`config.mk`:
```
export PLATFORM = ihp-sg13g2
export DESIGN_NAME = stopwatch_display_decoder
export DESIGN_NICKNAME = d
export VERILOG_FILES = /design/src/rtl/stopwatch_display_decoder.sv
export SDC_FILE = /design/constraint.sdc
export NUM_CORES = 1
export LEC_CHECK = 0
export ABC_AREA = 1
export BUFFER_PORTS_ARGS = -buffer_cell sg13g2_buf_2
export CORE_MARGIN = 35
export CORE_UTILIZATION = 60
export DETAILED_ROUTE_END_ITERATION = 12
export GPL_TIMING_DRIVEN = 0
export HOLD_SLACK_MARGIN = 0.12
export PLACE_DENSITY = 0.87
export SKIP_CTS_REPAIR_TIMING = 1
export SLEW_MARGIN = 15
export SYNTH_ARGS = -nofsm -noshare
export SYNTH_HDL_FRONTEND = slang
export SYNTH_SLANG_ARGS = --single-unit
```
`constraint.sdc`:
```
create_clock -name clk -period 4.14 [get_ports clk]
set_clock_uncertainty 0.15 [all_clocks]
set_input_delay 0.207 -clock clk [delete_from_list [all_inputs] [get_ports clk]]
set_output_delay 0.207 -clock clk [all_outputs]
set_load 0.01 [all_outputs]
```
`src/rtl/stopwatch_display_decoder.sv`:
```
// Recovers a stopwatch time (MM:SS) by snooping a multiplexed, active-low
// 4-digit 7-segment display bus and debouncing each digit's dwell.
module stopwatch_display_decoder #(
  parameter int STABLE_CNT = 4
) (
  input  logic        clk,
  input  logic        rst,
  input  logic [6:0]  seg_in,
  input  logic        dp_in,
  input  logic [3:0]  an_in,
  output logic [15:0] bcd_out,
  output logic [5:0]  sec_out,
  output logic [5:0]  min_out,
  output logic [3:0]  dp_out,
  output logic        frame_valid,
  output logic        seg_err
);

  localparam logic [4:0] CNT_CAP = 5'(STABLE_CNT);
  localparam logic [4:0] CNT_SAT = 5'(STABLE_CNT + 1);

  logic [3:0]       an_q;
  logic [6:0]       seg_q;
  logic             dp_q;
  logic [11:0]      prev_q;
  logic [4:0]       cnt_q, cnt_d;
  logic [3:0]       mask_q;
  logic [3:0][3:0]  stage_q;
  logic [3:0]       sdp_q;

  logic [3:0]       sel;
  logic             legal;
  logic             cap;
  logic             dig_ok;
  logic [3:0]       dig;
  logic [3:0]       mask_d;
  logic [3:0][3:0]  stage_d;
  logic [3:0]       sdp_d;
  logic             range_ok;
  logic [5:0]       sec_bin, min_bin;

  function automatic logic [4:0] decode(input logic [6:0] pat);
    case (pat)
      7'h3F:   decode = {1'b1, 4'd0};
      7'h06:   decode = {1'b1, 4'd1};
      7'h5B:   decode = {1'b1, 4'd2};
      7'h4F:   decode = {1'b1, 4'd3};
      7'h66:   decode = {1'b1, 4'd4};
      7'h6D:   decode = {1'b1, 4'd5};
      7'h7D:   decode = {1'b1, 4'd6};
      7'h07:   decode = {1'b1, 4'd7};
      7'h7F:   decode = {1'b1, 4'd8};
      7'h6F:   decode = {1'b1, 4'd9};
      default: decode = {1'b0, 4'd0};
    endcase
  endfunction

  function automatic logic [5:0] to_bin(input logic [3:0] tens, input logic [3:0] ones);
    to_bin = ({2'b00, tens} << 3) + ({2'b00, tens} << 1) + {2'b00, ones};
  endfunction

  // cnt_q is the number of identical samples seen for the sample held in prev_q
  always_comb begin
    cnt_d = 5'd1;
    if (&an_q)
      cnt_d = 5'd0;
    else if ({an_q, seg_q, dp_q} == prev_q)
      cnt_d = (cnt_q == CNT_SAT) ? cnt_q : cnt_q + 5'd1;
  end

  assign sel    = ~prev_q[11:8];
  assign legal  = (sel != 4'd0) && ((sel & (sel - 4'd1)) == 4'd0);
  assign cap    = (cnt_q == CNT_CAP);
  assign {dig_ok, dig} = decode(~prev_q[7:1]);
  assign mask_d = mask_q | sel;

  for (genvar gi = 0; gi < 4; gi++) begin : g_stage
    assign stage_d[gi] = sel[gi] ? dig : stage_q[gi];
    assign sdp_d[gi]   = sel[gi] ? ~prev_q[0] : sdp_q[gi];
  end

  assign range_ok = (stage_d[1] <= 4'd5) && (stage_d[3] <= 4'd5);
  assign sec_bin  = to_bin(stage_d[1], stage_d[0]);
  assign min_bin  = to_bin(stage_d[3], stage_d[2]);

  always_ff @(posedge clk or posedge rst) begin
    if (rst) begin
      an_q        <= '0;
      seg_q       <= '0;
      dp_q        <= 1'b0;
      prev_q      <= '0;
      cnt_q       <= '0;
      mask_q      <= '0;
      stage_q     <= '0;
      sdp_q       <= '0;
      bcd_out     <= '0;
      sec_out     <= '0;
      min_out     <= '0;
      dp_out      <= '0;
      frame_valid <= 1'b0;
      seg_err     <= 1'b0;
    end else begin
      an_q        <= an_in;
      seg_q       <= seg_in;
      dp_q        <= dp_in;
      prev_q      <= {an_q, seg_q, dp_q};
      cnt_q       <= cnt_d;
      frame_valid <= 1'b0;
      seg_err     <= 1'b0;
      if (cap) begin
        if (!legal || !dig_ok) begin
          seg_err <= 1'b1;
          mask_q  <= '0;
          stage_q <= '0;
          sdp_q   <= '0;
        end else if (mask_d == 4'hF) begin
          mask_q <= '0;
          if (range_ok) begin
            bcd_out     <= stage_d;
            dp_out      <= sdp_d;
            sec_out     <= sec_bin;
            min_out     <= min_bin;
            frame_valid <= 1'b1;
          end else begin
            seg_err <= 1'b1;
          end
        end else begin
          mask_q  <= mask_d;
          stage_q <= stage_d;
          sdp_q   <= sdp_d;
        end
      end
    end
  end

endmodule

```
==> flow_summary.json, run 1 <==
{
  "status": "complete, but fails checks",
  "violations": "max-fanout violations",
  "ant_nets": 0,
  "ys_seq_area_frac": 0.561,
  "r2r_end": "bcd_out[12]",
  "min_path_cells": 1,
  "final_hold_viol_count": 0,
  "start_util": 0.633,
  "syn_avg_cell_area_sq_um": 16.3,
  "drv_slew": 0,
  "synth.area.top_cells": "dfrbpq_1, nand2_1, o21ai_1",
  "cts_root_buf": "buf_4",
  "power_density_nw_per_um2": 192,
  "grt_use_total": 0.0582,
  "reg2reg_depth": 12,
  "pre_cts_slack_ns": 1.95,
  "core_sq_um": 11700,
  "place_hpwl_um": 10900,
  "numCtsBuffers": 17,
  "fin_setup_tns_ns": 0,
  "relSlewSlack": 0.853,
  "ys_ff_latch": 85,
  "cts_buffer_depth": 2,
  "reg2reg_slack_ns": 1.90,
  "io_buffers": 47,
  "first_pass_iters": 4,
  "drc": 0,
  "area_growth_pct": 19.8,
  "fmax_mhz": 445,
  "drv_fanout": 1,
  "clkLatencyLatePin_ns": 0.34,
  "grt_max_degree": 17,
  "setup_slack_ns": 1.90,
  "cts.sinks": 85,
  "dieArea_sq_um": 32800,
  "vdd.ir_drop.worst_mv": 1.58,
  "worstPathRequired_ns": 4.19,
  "drv_cap": 0,
  "synth_top_area_share": 0.561,
  "antenna_found_initial": 0,
  "grt_pass1_wl_um": 22400,
  "n_tap_cell": 0,
  "drive_gt1_frac": 0.155,
  "min_period_over_period": 0.542,
  "drt_iter0_drc": 194,
  "synth_ff_type": "dfrbpq_1",
  "cts_tree": "done",
  "fillers": 468,
  "leakage_uw": 0.243,
  "synth.distinct_cells": 28,
  "ios": 48,
  "gp_congestion": 0.516,
  "fin_nets": 587,
  "hold_path.class": "flip-flop to flip-flop",
  "syn-cell-area_sq_um": 7420,
  "syn_inst": 455,
  "dieHeight_um": 181,
  "final_core_utilization": 0.758,
  "ys_warn_count": 1,
  "worst_slew_pin_slew_ns": 0.369,
  "grt_pass1_vias": 3336,
  "hold_start": "bcd_out[7]",
  "grt_setup_unrepaired": "false",
  "vias": 3542,
  "cts-htree-levels": 4,
  "setup_violations": 0,
  "die_x_um": 181,
  "rr_startpoint": "prev_q[10]",
  "arrival_ns": 2.29,
  "gr-total-overflow": 0,
  "via_per_inst": 6.09,
  "endpoint_kind": "flip-flop",
  "path_max_fanout": 8,
  "hold_end": "bcd_out[7]",
  "wl_per_cell_um": 25.5,
  "syn_nets": 469,
  "startpoint_type": "flip-flop",
  "period_minus_slack_ns": 2.24,
  "worstSetupPathType": "flip-flop to flip-flop",
  "diodes": 0,
  "rows": 28,
  "wirelength_um": 14800,
  "yosys.area.top_type": "dfrbpq_1",
  "clk_pin_slew_ns": 0.04
}
critical path, stage by stage, from the launching register on:
cell	delay (ns)
dfrbpq_1	0.18
buf_2	0.09
buf_1	0.18
inv_1	0.20
nor2_1	0.06
nor4_1	0.26
and3_1	0.19
nand2_2	0.07
buf_4	0.10
buf_1	0.19
buf_4	0.14
buf_1	0.16
o21ai_1	0.13
routing by layer:
layer / GRT usage / routed length [um]
Metal2: 0.146 / 7650
Metal3: 0.0914 / 6340
Metal4: 0.000917 / 811
Metal5: 0 / 28
worst max path at each step:
stage	cells after the start	end	startpoint	slack, ns
after floorplan	1	an_q[0]	rst	2.10
after global placement	2	bcd_out[10]	rst	1.61
after detailed placement	12	bcd_out[12]	prev_q[10]	1.95
after CTS	12	bcd_out[12]	prev_q[10]	1.93
after global routing	13	bcd_out[14]	prev_q[5]	1.69
final	12	bcd_out[12]	prev_q[10]	1.90
synthesized netlist by cell type, types with 5 or more instances:
cell,number
nand3_1,32
dfrbpq_1,85
nor2_1,38
nand3b_1,5
nor3_1,5
buf_1,9
mux2_1,6
inv_1,58
nor2_2,8
nor2b_1,9
xor2_1,6
nand2_1,71
o21ai_1,45
xnor2_1,22
nand2_2,5
a21oi_1,22
flip-flops by register name, summed over array words and instances (netlist names):
signal	cells
seg_err	1
bcd_out	16
min_out	5
sdp_q	4
sec_out	5
dp_out	4
frame_valid	1
seg_q	7
mask_q	4
prev_q	12
an_q	4
dp_q	1
cnt_q	5
stage_q	16
through the flow:
stage | instance area, sq um | cells | hold WS [ns] | total power (uW)
2_1_floorplan | 7420 | 455 | 0.0505 | 1170
3_3_place_gp | 7850 | 502 | 0.0518 | 1190
3_5_place_dp | 8050 | 530 | 0.0536 | 1190
4_1_cts | 8510 | 558 | -0.215 | 1700
5_1_grt | 8900 | 582 | 0.141 | 1760
6_report | 8900 | 582 | 0.126 | 1710
report_power, final:
group | internal, uW | switching (uW)
Combinational | 34.7 | 42.4
Clock | 299 | 216
Sequential | 1110 | 7.46
logic make-up (layout without fill, tap and decap cells):
kind of cell	after synthesis	count (layout)	share of synthesized area
multiplexers	6	6	0.0147
AND/OR/NAND/NOR	189	189	0.215
AO/OA/AOI/OAI	72	72	0.0911
XOR/XNOR	28	28	0.0547
flip-flops	85	85	0.561
buffers and inverters	75	202	0.0638
layout make-up:
| class | instances | area (sq um) | share of cell area |
|---|---|---|---|
| Multi-Input combinational cell | 295 | 2790 | 0.313 |
| Buffer | 16 | 151 | 0.0169 |
| Sequential cell | 85 | 4160 | 0.468 |
| Inverter | 59 | 323 | 0.0363 |
| Clock buffer | 17 | 392 | 0.0440 |
| Clock inverter | 11 | 59.9 | 0.00673 |
| Timing Repair Buffer | 99 | 1020 | 0.115 |
placed cells by master (no fill, tap or decap), types with 9 or more instances in the layout:
master	count
nor2_1	38
buf_2	50
dfrbpq_1	85
o21ai_1	45
nor2b_1	9
inv_1	69
dlygate4sd3_1	24
xnor2_1	22
nand2_1	71
buf_8	16
nand3_1	32
a21oi_1	22
buf_1	37
No activity file was read; power rests on OpenSTA's default activity.
==> run 2: changes to the inputs <==
- CORE_UTILIZATION: 60 -> 52
- PLACE_DENSITY: 0.87 -> 0.8
- clock period: 4.14 -> 1.83 ns (I/O delays scaled with it)
==> run 2 against run 1 <==
Net effect:
- the flow finishes with violations (max-fanout violations, negative setup slack)
- worst hold slack improved by 0.0011 ns
- non-clock buffer count increased by 45
- total power up 130%
- setup slack worse by 1.9 ns
- sequential share of layout area fell by 3.6 points
- via count up 3.2%
- register-to-register slack got worse by 1.9 ns
- clock-buffer cell count unchanged
- largest cell class unchanged
- highest routed layer unchanged
==> flow_summary.json, run 2 (same netlist as run 1, synthesis figures left out) <==
{
  "wl_per_cell_um": 25.3,
  "fmax_mhz": 539,
  "grt_pass1_vias": 3385,
  "worstPathRequired_ns": 1.89,
  "fin_setup_tns_ns": -0.0388,
  "io_buffers": 47,
  "rows": 30,
  "final_core_utilization": 0.716,
  "power.switching_uw": 624,
  "relSlewSlack": 0.873,
  "drv_slew": 0,
  "dieHeight_um": 189,
  "crit_chain": "nor2_2 > nand3_1 > nor2_2 > nor2_2 > and2_1 > a22oi_1 > and3_1 > nand2_2 > buf_8 > buf_16 > buf_16 > buf_2 > o21ai_1",
  "combPwrFrac": 0.052,
  "antenna_found_initial": 0,
  "drt_iter0_drc": 138,
  "ant_nets": 0,
  "worst_slew_pin_slew_ns": 0.318,
  "drc": 0,
  "diodes": 0,
  "cts_buffer_depth": 2,
  "cp_slowest_stage_delay_ns": 0.20,
  "first_pass_iters": 4,
  "p_int_uw": 3300,
  "power_density_nw_per_um2": 406,
  "drive_gt1_frac": 0.206,
  "cts_tree": "done",
  "cp.buffers_inverters": 4,
  "via_per_inst": 5.83,
  "seq_power_share": 0.647,
  "start_util": 0.550,
  "grt_pass1_wl_um": 22000,
  "gr-total-overflow": 0,
  "grt_max_degree": 17,
  "worstSetupPathType": "flip-flop to flip-flop",
  "cts_root_buf": "buf_4",
  "grt_use_total": 0.0529,
  "crit_top_cell": "nor2_2",
  "arrival_ns": 1.91,
  "cts.sinks": 85,
  "dieArea_sq_um": 35900,
  "final_common_cell": "dfrbpq_1",
  "grt_setup_unrepaired": "true",
  "final_cell_mix": "dfrbpq_1, nand2_1, inv_1",
  "pre_cts_slack_ns": -0.369,
  "seq_area_sq_um": 4180,
  "vias": 3654,
  "cts-htree-levels": 4,
  "die_x_um": 189,
  "swShare": 0.159,
  "n_tap_cell": 0,
  "instances_no_fill": 627,
  "clkLatencyLatePin_ns": 0.34,
  "vdd.ir_drop.worst_mv": 6.29,
  "dp_cells": 531,
  "drv_cap": 0,
  "violations": "max-fanout violations, negative setup slack",
  "place_hpwl_um": 11000,
  "setup_violations": 4,
  "core_sq_um": 13500,
  "hold_path.class": "flip-flop to flip-flop",
  "final_hold_viol_count": 0,
  "area_growth_pct": 30.2,
  "top_regs": "bcd_out (16), stage_q (16), prev_q (12)",
  "path_max_fanout": 5,
  "crit_family": "simple AND/OR/NAND/NOR gates",
  "gp_congestion": 0.504,
  "leakage_uw": 0.314,
  "numCtsBuffers": 17,
  "fillers": 596,
  "endpoint_kind": "flip-flop",
  "clk_pin_slew_ns": 0.04,
  "multi_input_area_sq_um": 2850,
  "wirelength_um": 15800,
  "fin_nets": 632,
  "ios": 48,
  "status": "complete, but fails checks",
  "min_period_over_period": 1.01,
  "drv_fanout": 1,
  "clock_power_share": 0.301,
  "startpoint_type": "flip-flop",
  "setup_slack_ns": -0.0258,
  "period_minus_slack_ns": 1.86,
  "cp_slowest_cell": "dfrbpq_2"
}
run 2: cell count changes in the layout (fill, tap and decap cells not counted), moves of 7 or more:
cell,before,now
buf_1,37,54
buf_2,50,57
dfrbpq_1,85,77
dfrbpq_2,0,8
dlygate4sd3_1,24,37
run 2: layout make-up:
type / instances / area share
multi-input cells: 295 / 0.295
inverters: 59 / 0.0340
clock inverters: 11 / 0.00619
plain buffers: 16 / 0.0231
clock buffers: 17 / 0.0405
flip-flops and latches: 85 / 0.432
repair buffers: 144 / 0.169
run 2: worst paths after layout:
path                          endpoint   startpoint  cells past startpoint  slack, ns
max                        bcd_out[13]    prev_q[1]                     13      -0.03
min                        bcd_out[15]  bcd_out[15]                      1       0.13
max reg2reg                bcd_out[13]    prev_q[1]                     13      -0.03
min reg2reg                bcd_out[15]  bcd_out[15]                      1       0.13
max in group asynchronous     seg_q[2]          rst                      7       0.43
min in group asynchronous   min_out[3]          rst                      4       0.39
run 2: metrics by stage:
stage	power, uW	instance area (sq um)	hold slack [ns]
floorplan	2650	7430	-0.0263
global placement	2680	7850	0.0327
detailed placement	2700	8060	0.0332
CTS	3860	8510	-0.329
global route	4020	9670	0.136
finish	3920	9670	0.127
run 2: power groups by stage:
stage | Combinational [uW] | Clock (uW) | Sequential [uW]
3_3_place_gp | 126 | 0 | 2560
6_report | 204 | 1180 | 2540
2_1_floorplan | 97.8 | 0 | 2550
3_5_place_dp | 140 | 0 | 2560
5_1_grt | 221 | 1260 | 2540
4_1_cts | 141 | 1190 | 2530
run 2: per-layer routing:
metal | routed length [um] | vias up | global-route usage
Metal5 | 14 | - | 0
Metal4 | 1030 | 2 | 0.00132
Metal3 | 6550 | 142 | 0.0851
Metal2 | 8240 | 1640 | 0.130
Metal1 | - | 1870 | -
run 2: worst reg2reg max path, stage by stage (launching register included):
cell	delay, ns
dfrbpq_2	0.20
nor2_2	0.10
nand3_1	0.18
nor2_2	0.10
nor2_2	0.06
and2_1	0.09
a22oi_1	0.15
and3_1	0.16
nand2_2	0.09
buf_8	0.11
buf_16	0.08
buf_16	0.07
buf_2	0.08
o21ai_1	0.10
==> run 3: changes to the inputs <==
- REMOVE_ABC_BUFFERS: unset -> 1
==> run 3 against run 2 <==
Net effect:
- maximum frequency rose by 1.9%
- die area did not move
- clock power barely moved
- sequential share of layout area rose by 0.44 points
- the flow finishes with violations (max-fanout violations)
- highest routed layer is now Metal4
- largest cell class unchanged
- register-to-register slack improved by 0.03 ns
- first-iteration DRC count rose by 23%
- combinational power barely moved
==> flow_summary.json, run 3 (same netlist as run 1, synthesis figures left out) <==
{
  "setup_slack_ns": 0.00805,
  "io_buffers": 47,
  "gp_congestion": 0.491,
  "cts_buffer_depth": 2,
  "min_period_over_period": 0.996,
  "via_per_inst": 5.82,
  "hold_path.class": "input port to async pin",
  "antenna_found_initial": 0,
  "top_regs": "bcd_out (16), stage_q (16), prev_q (12)",
  "diodes": 0,
  "fmax_mhz": 549,
  "status": "complete, but fails checks",
  "drv_slew": 0,
  "grt_pass1_vias": 3310,
  "area_growth_pct": 29.0,
  "startpoint_type": "flip-flop",
  "drv_cap": 0,
  "path_max_fanout": 8,
  "cp_slowest_cell": "dfrbpq_2",
  "cp_slowest_stage_delay_ns": 0.22,
  "leakage_uw": 0.316,
  "p_total_uw": 3920,
  "grt_setup_unrepaired": "true",
  "cts-htree-levels": 4,
  "drv_fanout": 1,
  "core_sq_um": 13500,
  "gr-total-overflow": 0,
  "ios": 48,
  "cts_tree": "done",
  "rows": 30,
  "grt_max_degree": 17,
  "setup_violations": 0,
  "dieArea_sq_um": 35900,
  "crit_chain": "nor2_1 > nand2_2 > nor2_1 > nor2_2 > nand2_2 > buf_1 > a21oi_2 > nor2_2 > nor4_2 > nand2_2 > buf_8 > buf_16 > buf_8 > buf_8 > o21ai_1",
  "clkLatencyLatePin_ns": 0.34,
  "power_density_nw_per_um2": 409,
  "placed_cell_area_sq_um": 7960,
  "violations": "max-fanout violations",
  "relSlewSlack": 0.904,
  "final_cell_mix": "dfrbpq_1, nand2_1, inv_1",
  "place_hpwl_um": 10400,
  "fin_area_sq_um": 9580,
  "period_minus_slack_ns": 1.82,
  "arrival_ns": 1.88,
  "grt_pass1_wl_um": 21800,
  "drc": 0,
  "fin_nets": 633,
  "final_common_cell": "dfrbpq_1",
  "endpoint_kind": "flip-flop",
  "first_pass_iters": 6,
  "wirelength_um": 15600,
  "vias": 3654,
  "cts.sinks": 85,
  "rr_startpoint": "prev_q[6]",
  "pre_cts_slack_ns": -0.412,
  "vdd.ir_drop.worst_mv": 8.44,
  "wl_per_cell_um": 24.9,
  "reg2reg_depth": 15,
  "die_x_um": 189,
  "clk_pin_slew_ns": 0.04,
  "grt_use_total": 0.0520,
  "worstSetupPathType": "flip-flop to flip-flop",
  "cts_root_buf": "buf_4",
  "r2r_end": "sec_out[4]",
  "fin_setup_tns_ns": 0,
  "start_util": 0.550,
  "ant_nets": 0,
  "n_tap_cell": 0,
  "drive_gt1_frac": 0.221,
  "numCtsBuffers": 17,
  "reg2reg_slack_ns": 0.008,
  "final_hold_viol_count": 0,
  "drt_iter0_drc": 170,
  "worstPathRequired_ns": 1.89,
  "worst_slew_pin_slew_ns": 0.241,
  "dieHeight_um": 189
}
-- run 3: changes by cell type in the layout (fill, tap and decap cells not counted), moves of 3 or more --
cell	previous run	this run
nor2b_1	9	6
nor2b_2	0	3
buf_16	5	1
nand2_2	8	11
nand2_1	68	65
buf_1	54	58
-- run 3: power by group --
part           internal, uW  switching (uW)  total (uW)
Combinational           101             104         205
Clock                   678             495        1170
Sequential             2520            19.1        2540
Total                  3300             618        3920
-- run 3: worst max-delay path by stage --
| stage | from | end | slack (ns) | cells past startpoint |
|---|---|---|---|---|
| finish | prev_q[6] | sec_out[4] | 0.008 | 15 |
| global route | prev_q[6] | stage_q[7] | -0.11 | 13 |
| CTS | prev_q[2] | sec_out[4] | -0.43 | 13 |
| detailed placement | prev_q[2] | sec_out[4] | -0.41 | 13 |
| global placement | cnt_q[1] | min_out[5] | -0.96 | 8 |
| floorplan | cnt_q[1] | min_out[5] | -0.28 | 8 |
-- run 3: worst max-delay path: cells and delay by family (launching register included) --
family	cells	cell delay (ns)
flip-flops	1	0.22
buffers and inverters	5	0.44
AO/OA/AOI/OAI	2	0.18
AND/OR/NAND/NOR	8	0.69
-- run 3: area by class of cell --
type	instances	area, sq um
sequential	85	4180
clock inverter	11	59.9
timing repair buffer	161	1730
multi-input combinational	295	2880
clock buffer	17	392
inverter	59	332
fill	605	3920
-- run 3: per-stage QoR --
stage	utilization	std cells	hold WS, ns
4_1_cts	0.623	550	-0.325
6_report	0.709	628	0.129
3_3_place_gp	0.570	486	0.0326
5_1_grt	0.709	628	0.143
2_1_floorplan	-	439	-0.0263
3_5_place_dp	0.590	522	0.0329
-- run 3: routing by layer --
layer,up-vias,global-route usage,wire [um]
Metal3,124,0.0865,6560
Metal4,0,0.000598,809
Metal1,1873,-,-
Metal2,1657,0.125,8250
Metal5,-,0,0
